==> src/rtl/alu_seq_driver.sv <==
// alu_seq_driver: sequences one request at a time onto a combinational ALU.
// The block registers the operands, waits SETTLE_CYCLES edges for the ALU to settle,
// captures the result, and presents it on a valid/ready response port.
// SETTLE_CYCLES must be in the range 1..15.
module alu_seq_driver #(
    parameter int unsigned SETTLE_CYCLES = 1
) (
    input  logic        clk,
    input  logic        rst,

    // request side
    input  logic        req_valid,
    output logic        req_ready,
    input  logic [31:0] req_a,
    input  logic [31:0] req_b,
    input  logic [2:0]  req_op,
    input  logic [2:0]  req_flag_sel,
    input  logic [4:0]  req_shamt,
    input  logic        req_islog,
    input  logic        req_dir,

    // ALU drive side
    output logic [31:0] data1,
    output logic [31:0] data2,
    output logic [2:0]  opSwitch,
    output logic [2:0]  flagSwitch,
    output logic [4:0]  shamt,
    output logic        isLog,
    output logic        dir,
    input  logic [31:0] alu_result,
    input  logic        alu_flag,

    // response side
    output logic        rsp_valid,
    input  logic        rsp_ready,
    output logic [31:0] rsp_result,
    output logic        rsp_flag,
    output logic [15:0] op_count
);

    typedef enum logic [1:0] {
        IDLE  = 2'd0,
        DRIVE = 2'd1,
        RESP  = 2'd2
    } state_t;

    // Counter preload: the edge that sees zero is the sampling edge, so the
    // accept-to-response latency is exactly SETTLE_CYCLES edges.
    localparam logic [3:0] SETTLE_LOAD = 4'(SETTLE_CYCLES - 1);

    state_t     state;
    state_t     state_next;
    logic [3:0] settle_cnt;
    logic       accept;
    logic       sample;
    logic       handshake;

    // State register.
    // NOTE: sequential state uses non-blocking assignments so every register
    // sees the pre-edge values of the others regardless of block order.
    always_ff @(posedge clk or negedge rst) begin
        if (!rst) begin
            state <= IDLE;
        end else begin
            state <= state_next;
        end
    end

    // Next-state decode, handshake outputs and one-cycle event strobes.
    // NOTE: every signal written here gets a default first, so no path can
    // leave one unassigned and infer a latch.
    always_comb begin
        state_next = state;
        req_ready  = 1'b0;
        rsp_valid  = 1'b0;
        accept     = 1'b0;
        sample     = 1'b0;
        handshake  = 1'b0;
        case (state)
            IDLE: begin
                req_ready = 1'b1;
                if (req_valid) begin
                    accept     = 1'b1;
                    state_next = DRIVE;
                end
            end
            DRIVE: begin
                if (settle_cnt == 4'd0) begin
                    sample     = 1'b1;
                    state_next = RESP;
                end
            end
            RESP: begin
                rsp_valid = 1'b1;
                if (rsp_ready) begin
                    handshake  = 1'b1;
                    state_next = IDLE;
                end
            end
            default: begin
                state_next = IDLE;
            end
        endcase
    end

    // Settle counter: preloaded on accept, counts down while driving.
    always_ff @(posedge clk or negedge rst) begin
        if (!rst) begin
            settle_cnt <= 4'd0;
        end else if (accept) begin
            settle_cnt <= SETTLE_LOAD;
        end else if (state == DRIVE && settle_cnt != 4'd0) begin
            settle_cnt <= settle_cnt - 4'd1;
        end
    end

    // ALU drive registers: loaded only on accept, held in every other state
    // so later request-side changes cannot disturb an in-flight operation.
    always_ff @(posedge clk or negedge rst) begin
        if (!rst) begin
            data1      <= 32'd0;
            data2      <= 32'd0;
            opSwitch   <= 3'd0;
            flagSwitch <= 3'd0;
            shamt      <= 5'd0;
            isLog      <= 1'b0;
            dir        <= 1'b0;
        end else if (accept) begin
            data1      <= req_a;
            data2      <= req_b;
            opSwitch   <= req_op;
            flagSwitch <= req_flag_sel;
            shamt      <= req_shamt;
            isLog      <= req_islog;
            dir        <= req_dir;
        end
    end

    // Response capture on the final settle edge; stable until the handshake.
    always_ff @(posedge clk or negedge rst) begin
        if (!rst) begin
            rsp_result <= 32'd0;
            rsp_flag   <= 1'b0;
        end else if (sample) begin
            rsp_result <= alu_result;
            rsp_flag   <= alu_flag;
        end
    end

    // Completed-response counter, wraps naturally at 16 bits.
    always_ff @(posedge clk or negedge rst) begin
        if (!rst) begin
            op_count <= 16'd0;
        end else if (handshake) begin
            op_count <= op_count + 16'd1;
        end
    end

endmodule

==> config.mk <==
export PLATFORM = asap7
export DESIGN_NAME = alu_seq_driver
export DESIGN_NICKNAME = d
export VERILOG_FILES = /design/src/rtl/alu_seq_driver.sv
export SDC_FILE = /design/constraint.sdc
export NUM_CORES = 1
export LEC_CHECK = 0
export BUFFER_PORTS_ARGS = -buffer_cell BUFx2_ASAP7_75t_R
export CELL_PAD_IN_SITES_DETAIL_PLACEMENT = 2
export CELL_PAD_IN_SITES_GLOBAL_PLACEMENT = 2
export CORE_MARGIN = 3
export CORE_UTILIZATION = 32
export CORNER = BC
export DETAILED_ROUTE_END_ITERATION = 12
export PLACE_DENSITY_LB_ADDON = 0.1
export SYNTH_ARGS = -nofsm -noshare
export SYNTH_HDL_FRONTEND = slang
export SYNTH_SLANG_ARGS = --single-unit
export TNS_END_PERCENT = 50
==> constraint.sdc <==
# times in ps, capacitances in fF
create_clock -name clk -period 240 [get_ports clk]
set_clock_uncertainty 10 [all_clocks]
set_input_delay 12 -clock clk [delete_from_list [all_inputs] [get_ports clk]]
set_output_delay 12 -clock clk [all_outputs]
set_load 0.5 [all_outputs]
==> flow_metrics.env, run 1 <==
export IMPL_status="finished, violations left"
export IMPL_failed_checks="negative setup slack"
export IMPL_period_share_pct=101.8
export IMPL_port_buffers=241
export IMPL_power_static_leakage_nw=75.22
export IMPL_postCtsSetupRepairBufs=0
export IMPL_dr_pass1_iters=3
export IMPL_fin_nets=1505
export IMPL_final_util_pct=57.34
export IMPL_path_clk_slew_ps=13
export IMPL_relSlewSlack_pct=35.71
export IMPL_holdBufCountCts=220
export IMPL_drcViolationCount=0
export IMPL_cap_violations=0
export IMPL_tightest_slew_ps=205.7
export IMPL_mostFrequentLayoutCell="BUFx2"
export IMPL_grt_pass1_vias=7829
export IMPL_htreeDepth=4
export IMPL_crit_arrival_ps=282
export IMPL_cts_resized=0
export IMPL_cp_data_required_time_ps=278
export IMPL_yosysWarningCount=1
export IMPL_postRouteAntennaNets=0
export IMPL_synth_comb_area_leader="simple AND/OR/NAND/NOR gates"
export IMPL_cp_cell_sequence="BUFx3 > AND3x1 > BUFx6f > AND2x2 > BUFx2 > AO21x1 > BUFx2"
export IMPL_design_core_area_um2=258.1
export IMPL_die_h_um=22.23
export IMPL_setup_slack_ps=-4.359
export IMPL_drive_above_1_share_pct=61.08
export IMPL_avgSynthCellArea_um2=0.1485
export IMPL_power_density_nw_per_um2=32680
export IMPL_syn_to_final_growth_pct=75.48
export IMPL_cts_tree="done"
export IMPL_cp_end_kind="flip-flop"
export IMPL_yosysUniqueCellTypes=24
export IMPL_min_path_cells=6
export IMPL_reg2reg_to="data2[2]$_DFFE_PN0P_"
export IMPL_start_util_pct=32.68
export IMPL_synth_fa_ha_area_share_pct=0
export IMPL_dieArea_um2=494.3
export IMPL_boundaryPins=242
export IMPL_synth_xor_xnor_area_share_pct=3.181
export IMPL_synth_seq_cells=132
export IMPL_crit_fanout=61
export IMPL_clock_path_buffers=2
export IMPL_placedCellCount=1048
export IMPL_setup_viol=19
export IMPL_critPathLaunch="state[0]$_DFFE_PN0P_"
export IMPL_diodes=0
export IMPL_r2r_start="state[0]$_DFFE_PN0P_"
export IMPL_hold_violations=0
export IMPL_crit_path_frequent_cell="BUFx2"
export IMPL_synthSimpleGateAreaFrac_pct=15.63
export IMPL_grt_first_pass_wirelength_um=5070
export IMPL_gp_congestion=0.5321
export IMPL_wl_um=4664
export IMPL_drt_wirelength_per_cell_um=3.066
export IMPL_start_kind="flip-flop"
export IMPL_vdd_ir_drop_worst_uv=9864
export IMPL_slowest_stage="DFFASRHQNx1"
export IMPL_synthArstFlopShare_pct=100.0
export IMPL_drtIter0Drc=128
export IMPL_r2r_slack_ps=-4
export IMPL_fin_crit_ps=244.4
export IMPL_fmax_mhz=4092
export IMPL_seq_area_um2=50.04
export IMPL_dr_total_vias=9232
export IMPL_grt_ovfl_total=0
export IMPL_num_rows=59
export IMPL_critPathKind="reg -> reg"
export IMPL_finalPower_mw=4.836
export IMPL_final_cell_mix="BUFx2 (683), INVx1 (132), DFFASRHQNx1 (132), TIEHIx1 (132), AND2x2 (81)"
export IMPL_cts_buffers=17
export IMPL_cts_root_buf="BUFx4"
export IMPL_finalMaxSlewViolations=0
export IMPL_min_path_type="in -> reg"
export IMPL_fp_dieW_um=22.23
export IMPL_seq_area_frac_synth_pct=59.34
export IMPL_netlist_area_um2=84.33
export IMPL_cts_num_sinks=132
export IMPL_clk_latency_ps=64
export IMPL_synth_ff_type="DFFASRHQNx1"
export IMPL_rr_worst_depth=7
export IMPL_grt_max_degree=62
export IMPL_fill_cells=2004
export IMPL_via_per_inst=6.070
export IMPL_cp_slowest_stage_delay_ps=44
export IMPL_synth_compound_area_share_pct=12.64
export IMPL_dp_hpwl_um=2247
export IMPL_fin_cells=1521
export IMPL_syn_inst=568
export IMPL_grt_usage_pct=8.315
export IMPL_multiInputGateArea_um2=26.59
export IMPL_endpoint="data2[2]$_DFFE_PN0P_"
## through the flow
step / setup TNS (ps) / hold slack [ps] / worst slack [ps] / instance area [µm²]
global route: -39.99 / -0.5317 / -4.338 / 148.0
finish: -34.91 / 1.107 / -4.359 / 148.0
floorplan: 0 / -14.90 / 40.12 / 90.06
global placement: 0 / 18.48 / 28.72 / 110.8
detailed placement: 0 / 18.57 / 24.73 / 110.8
CTS: 0 / -37.60 / 15.95 / 131.8
## worst min path at each step
stage	from	slack, ps	endpoint
final	alu_result[2]	1	rsp_result[2]$_DFFE_PN0P_
after global routing	req_b[17]	-0.5	data2[17]$_DFFE_PN0P_
after CTS	req_a[30]	-38	data1[30]$_DFFE_PN0P_
after detailed placement	alu_result[4]	19	rsp_result[4]$_DFFE_PN0P_
after global placement	alu_result[12]	18	rsp_result[12]$_DFFE_PN0P_
after floorplan	rst	-15	data1[0]$_DFFE_PN0P_
## kinds of logic after synthesis
| family | count (synthesis) |
|---|---|
| AO/OA/AOI/OAI | 115 |
| XOR/XNOR | 16 |
| buffers and inverters | 157 |
| flip-flops | 132 |
| other | 1 |
| AND/OR/NAND/NOR | 147 |
## critical path: cells and delay by family (launching register included)
family | cells | cell delay, ps
DFF | 1 | 44
buffers and inverters | 4 | 70
AOI/OAI and AO/OA | 1 | 12
and+or+nand+nor | 2 | 53
## layer usage
layer  vias up  global-route usage [%]  wire length (µm)
M6           0                       0                 0
M7           -                       0                 0
M3         642                   16.90              2422
M5           2                   4.033               285
M1        3222                       -                 -
M4         162                   4.454               513
M2        5204                   15.35              1442
## synth_stat cells, types with 2 or more instances
cell | instances | area, µm²
AND2x2 | 81 | 7.086
AND3x1 | 2 | 0.1750
AND4x1 | 3 | 0.3062
AO21x1 | 78 | 6.823
AOI21x1 | 2 | 0.2333
BUFx2 | 22 | 1.604
DFFASRHQNx1 | 132 | 50.04
INVx1 | 132 | 5.774
NAND2x1 | 36 | 3.149
OA21x2 | 33 | 3.368
OR2x2 | 4 | 0.3499
OR3x1 | 6 | 0.5249
OR4x1 | 9 | 0.9185
OR5x1 | 5 | 0.5832
XNOR2x1 | 8 | 1.400
XNOR2x2 | 7 | 1.123
## state kept, by name (all words and copies together), names as in the netlist, 2 cells and up
signal and count:
data1 32, data2 32, flagSwitch 3, opSwitch 3, op_count 16, rsp_result 32, settle_cnt 4, shamt 5
state 2
## layout make-up
type	count	share of cell area, %
multi-input cells	278	17.97
flip-flops and latches	132	33.81
clock buffers	21	2.798
clock inverters	10	0.5911
tie cells	132	3.901
inverters	132	3.901
well taps	118	2.325
repair buffers	698	34.70
## report_power, final
part | leakage, nW | switching [mW] | internal [mW]
Sequential | 15.4 | 0.248 | 1.36
Combinational | 55.2 | 1.03 | 1.31
Clock | 4.59 | 0.385 | 0.507
No activity file was read; power rests on OpenSTA's default activity.
==> run 2, diff against run 1 <==
--- a/config.mk
+++ b/config.mk
@@ -13,6 +13,7 @@
 export CORNER = BC
 export DETAILED_ROUTE_END_ITERATION = 12
 export PLACE_DENSITY_LB_ADDON = 0.1
+export SKIP_CTS_REPAIR_TIMING = 1
 export SYNTH_ARGS = -nofsm -noshare
 export SYNTH_HDL_FRONTEND = slang
 export SYNTH_SLANG_ARGS = --single-unit
==> run 2 against run 1 <==
Net effect:
- critical endpoint is now data2[3]$_DFFE_PN0P_
- fmax grew 2.7%
- count of clock-buffer cells in the layout unchanged
- first-iteration DRC count up 35%
- the run ends with negative hold slack unresolved
- largest power group unchanged
==> flow_metrics.env, run 2 (same netlist as run 1, synthesis figures left out) <==
export IMPL_fin_crit_ps=238.0
export IMPL_cp_data_required_time_ps=277
export IMPL_r2r_start="state[0]$_DFFE_PN0P_"
export IMPL_clock_path_buffers=2
export IMPL_cts_root_buf="BUFx4"
export IMPL_cts_tree="done"
export IMPL_dp_hpwl_um=2247
export IMPL_power_static_leakage_nw=65.11
export IMPL_syn_to_final_growth_pct=56.29
export IMPL_grt_max_degree=62
export IMPL_cap_violations=0
export IMPL_status="finished, violations left"
export IMPL_fin_cells=1299
export IMPL_wl_um=3360
export IMPL_dieArea_um2=494.3
export IMPL_setup_viol=0
export IMPL_min_path_cells=3
export IMPL_gp_congestion=0.5321
export IMPL_finalPower_mw=4.437
export IMPL_via_per_inst=5.798
export IMPL_drtIter0Drc=173
export IMPL_cp_end_kind="flip-flop"
export IMPL_grt_usage_pct=6.581
export IMPL_hold_violations=90
export IMPL_grt_pass1_vias=6459
export IMPL_start_kind="flip-flop"
export IMPL_fmax_mhz=4201
export IMPL_num_rows=59
export IMPL_finalMaxSlewViolations=0
export IMPL_final_util_pct=51.07
export IMPL_path_clk_slew_ps=13
export IMPL_clk_latency_ps=62
export IMPL_failed_checks="negative hold slack"
export IMPL_grt_ovfl_total=0
export IMPL_reg_top3="data1: 32 flops, data2: 32 flops, rsp_result: 32 flops"
export IMPL_finalInstanceArea_um2=131.8
export IMPL_design_core_area_um2=258.1
export IMPL_htreeDepth=4
export IMPL_dr_pass1_iters=4
export IMPL_final_cell_mix="BUFx2 (461), INVx1 (132), DFFASRHQNx1 (132), TIEHIx1 (132), AND2x2 (81)"
export IMPL_placedCellCount=1048
export IMPL_min_path_type="in -> reg"
export IMPL_vdd_ir_drop_worst_uv=8687
export IMPL_cts_num_sinks=132
export IMPL_crit_fanout=61
export IMPL_rsz0062_at_grt="no"
export IMPL_drt_wirelength_per_cell_um=2.587
export IMPL_postRouteAntennaNets=0
export IMPL_cts_buffers=17
export IMPL_r2r_slack_ps=2
export IMPL_diodes=0
export IMPL_fin_hold_ws_ps=-36.05
export IMPL_drive_above_1_share_pct=53.77
export IMPL_boundaryPins=242
export IMPL_fin_nets=1283
export IMPL_rr_worst_depth=7
export IMPL_relSlewSlack_pct=39.99
export IMPL_mostFrequentLayoutCell="BUFx2"
export IMPL_power_density_nw_per_um2=33660
export IMPL_grt_first_pass_wirelength_um=4015
export IMPL_drcViolationCount=0
export IMPL_die_h_um=22.23
export IMPL_fin_setup_tns_ps=0
export IMPL_critPathLaunch="state[0]$_DFFE_PN0P_"
export IMPL_reg2reg_to="data2[3]$_DFFE_PN0P_"
export IMPL_port_buffers=241
export IMPL_period_share_pct=99.17
export IMPL_endpoint="data2[3]$_DFFE_PN0P_"
export IMPL_dr_total_vias=7532
export IMPL_tightest_slew_ps=192.0
export IMPL_place_area_um2=110.8
export IMPL_crit_arrival_ps=275
export IMPL_critPathKind="reg -> reg"
export IMPL_start_util_pct=32.68
export IMPL_fp_dieW_um=22.23
==> run 2: cell types whose count changed in the layout (fill, tap and decap cells not counted) <==
| cell | change |
|---|---|
| BUFx2 | -222 |
==> run 2: how the worst min path moves through the flow <==
stage	slack, ps	end	startpoint
2_1_floorplan	-15	data1[0]$_DFFE_PN0P_	rst
3_3_place_gp	18	rsp_result[12]$_DFFE_PN0P_	alu_result[12]
3_5_place_dp	19	rsp_result[4]$_DFFE_PN0P_	alu_result[4]
4_1_cts	-48	rsp_result[4]$_DFFE_PN0P_	alu_result[4]
5_1_grt	-39	data2[16]$_DFFE_PN0P_	req_b[16]
6_report	-36	isLog$_DFFE_PN0P_	req_islog
==> run 2: final cells by class <==
class / instances / area (µm²)
Tap cell: 118 / 3.441
Timing Repair Buffer: 476 / 35.17
Clock inverter: 10 / 0.8748
Fill cell: 1890 / 126.3
Tie cell: 132 / 5.774
Sequential cell: 132 / 50.04
Clock buffer: 21 / 4.141
Multi-Input combinational cell: 278 / 26.59
Inverter: 132 / 5.774
==> run 2: metrics by stage <==
step	hold WS [ps]	setup WS, ps
floorplan	-14.90	40.12
global placement	18.48	28.72
detailed placement	18.57	24.73
CTS	-48.33	21.85
global route	-38.62	1.165
finish	-36.05	1.986
==> run 2: metal layers <==
layer | routed length (µm) | GRT usage, % | vias to the layer above
M3 | 1593 | 11.66 | 478
M6 | 0 | 0 | 0
M4 | 438 | 4.923 | 156
M2 | 1096 | 12.06 | 4120
M5 | 232 | 4.182 | 0
M1 | - | - | 2778
M7 | 0 | 0 | -
==> run 2: worst max-delay path, stage by stage, from the launching register on <==
cell and delay [ps]:
DFFASRHQNx1 43, BUFx3 19, AND3x1 24, BUFx6f 21, AND2x2 28, BUFx2 13
AO21x1 12, BUFx2 14
==> run 2: where the power goes <==
group | internal (mW) | leakage [nW] | switching (mW) | total, mW
Clock | 0.506 | 4.59 | 0.364 | 0.870
Sequential | 1.36 | 15.4 | 0.209 | 1.57
Combinational | 1.13 | 45.1 | 0.871 | 2.00
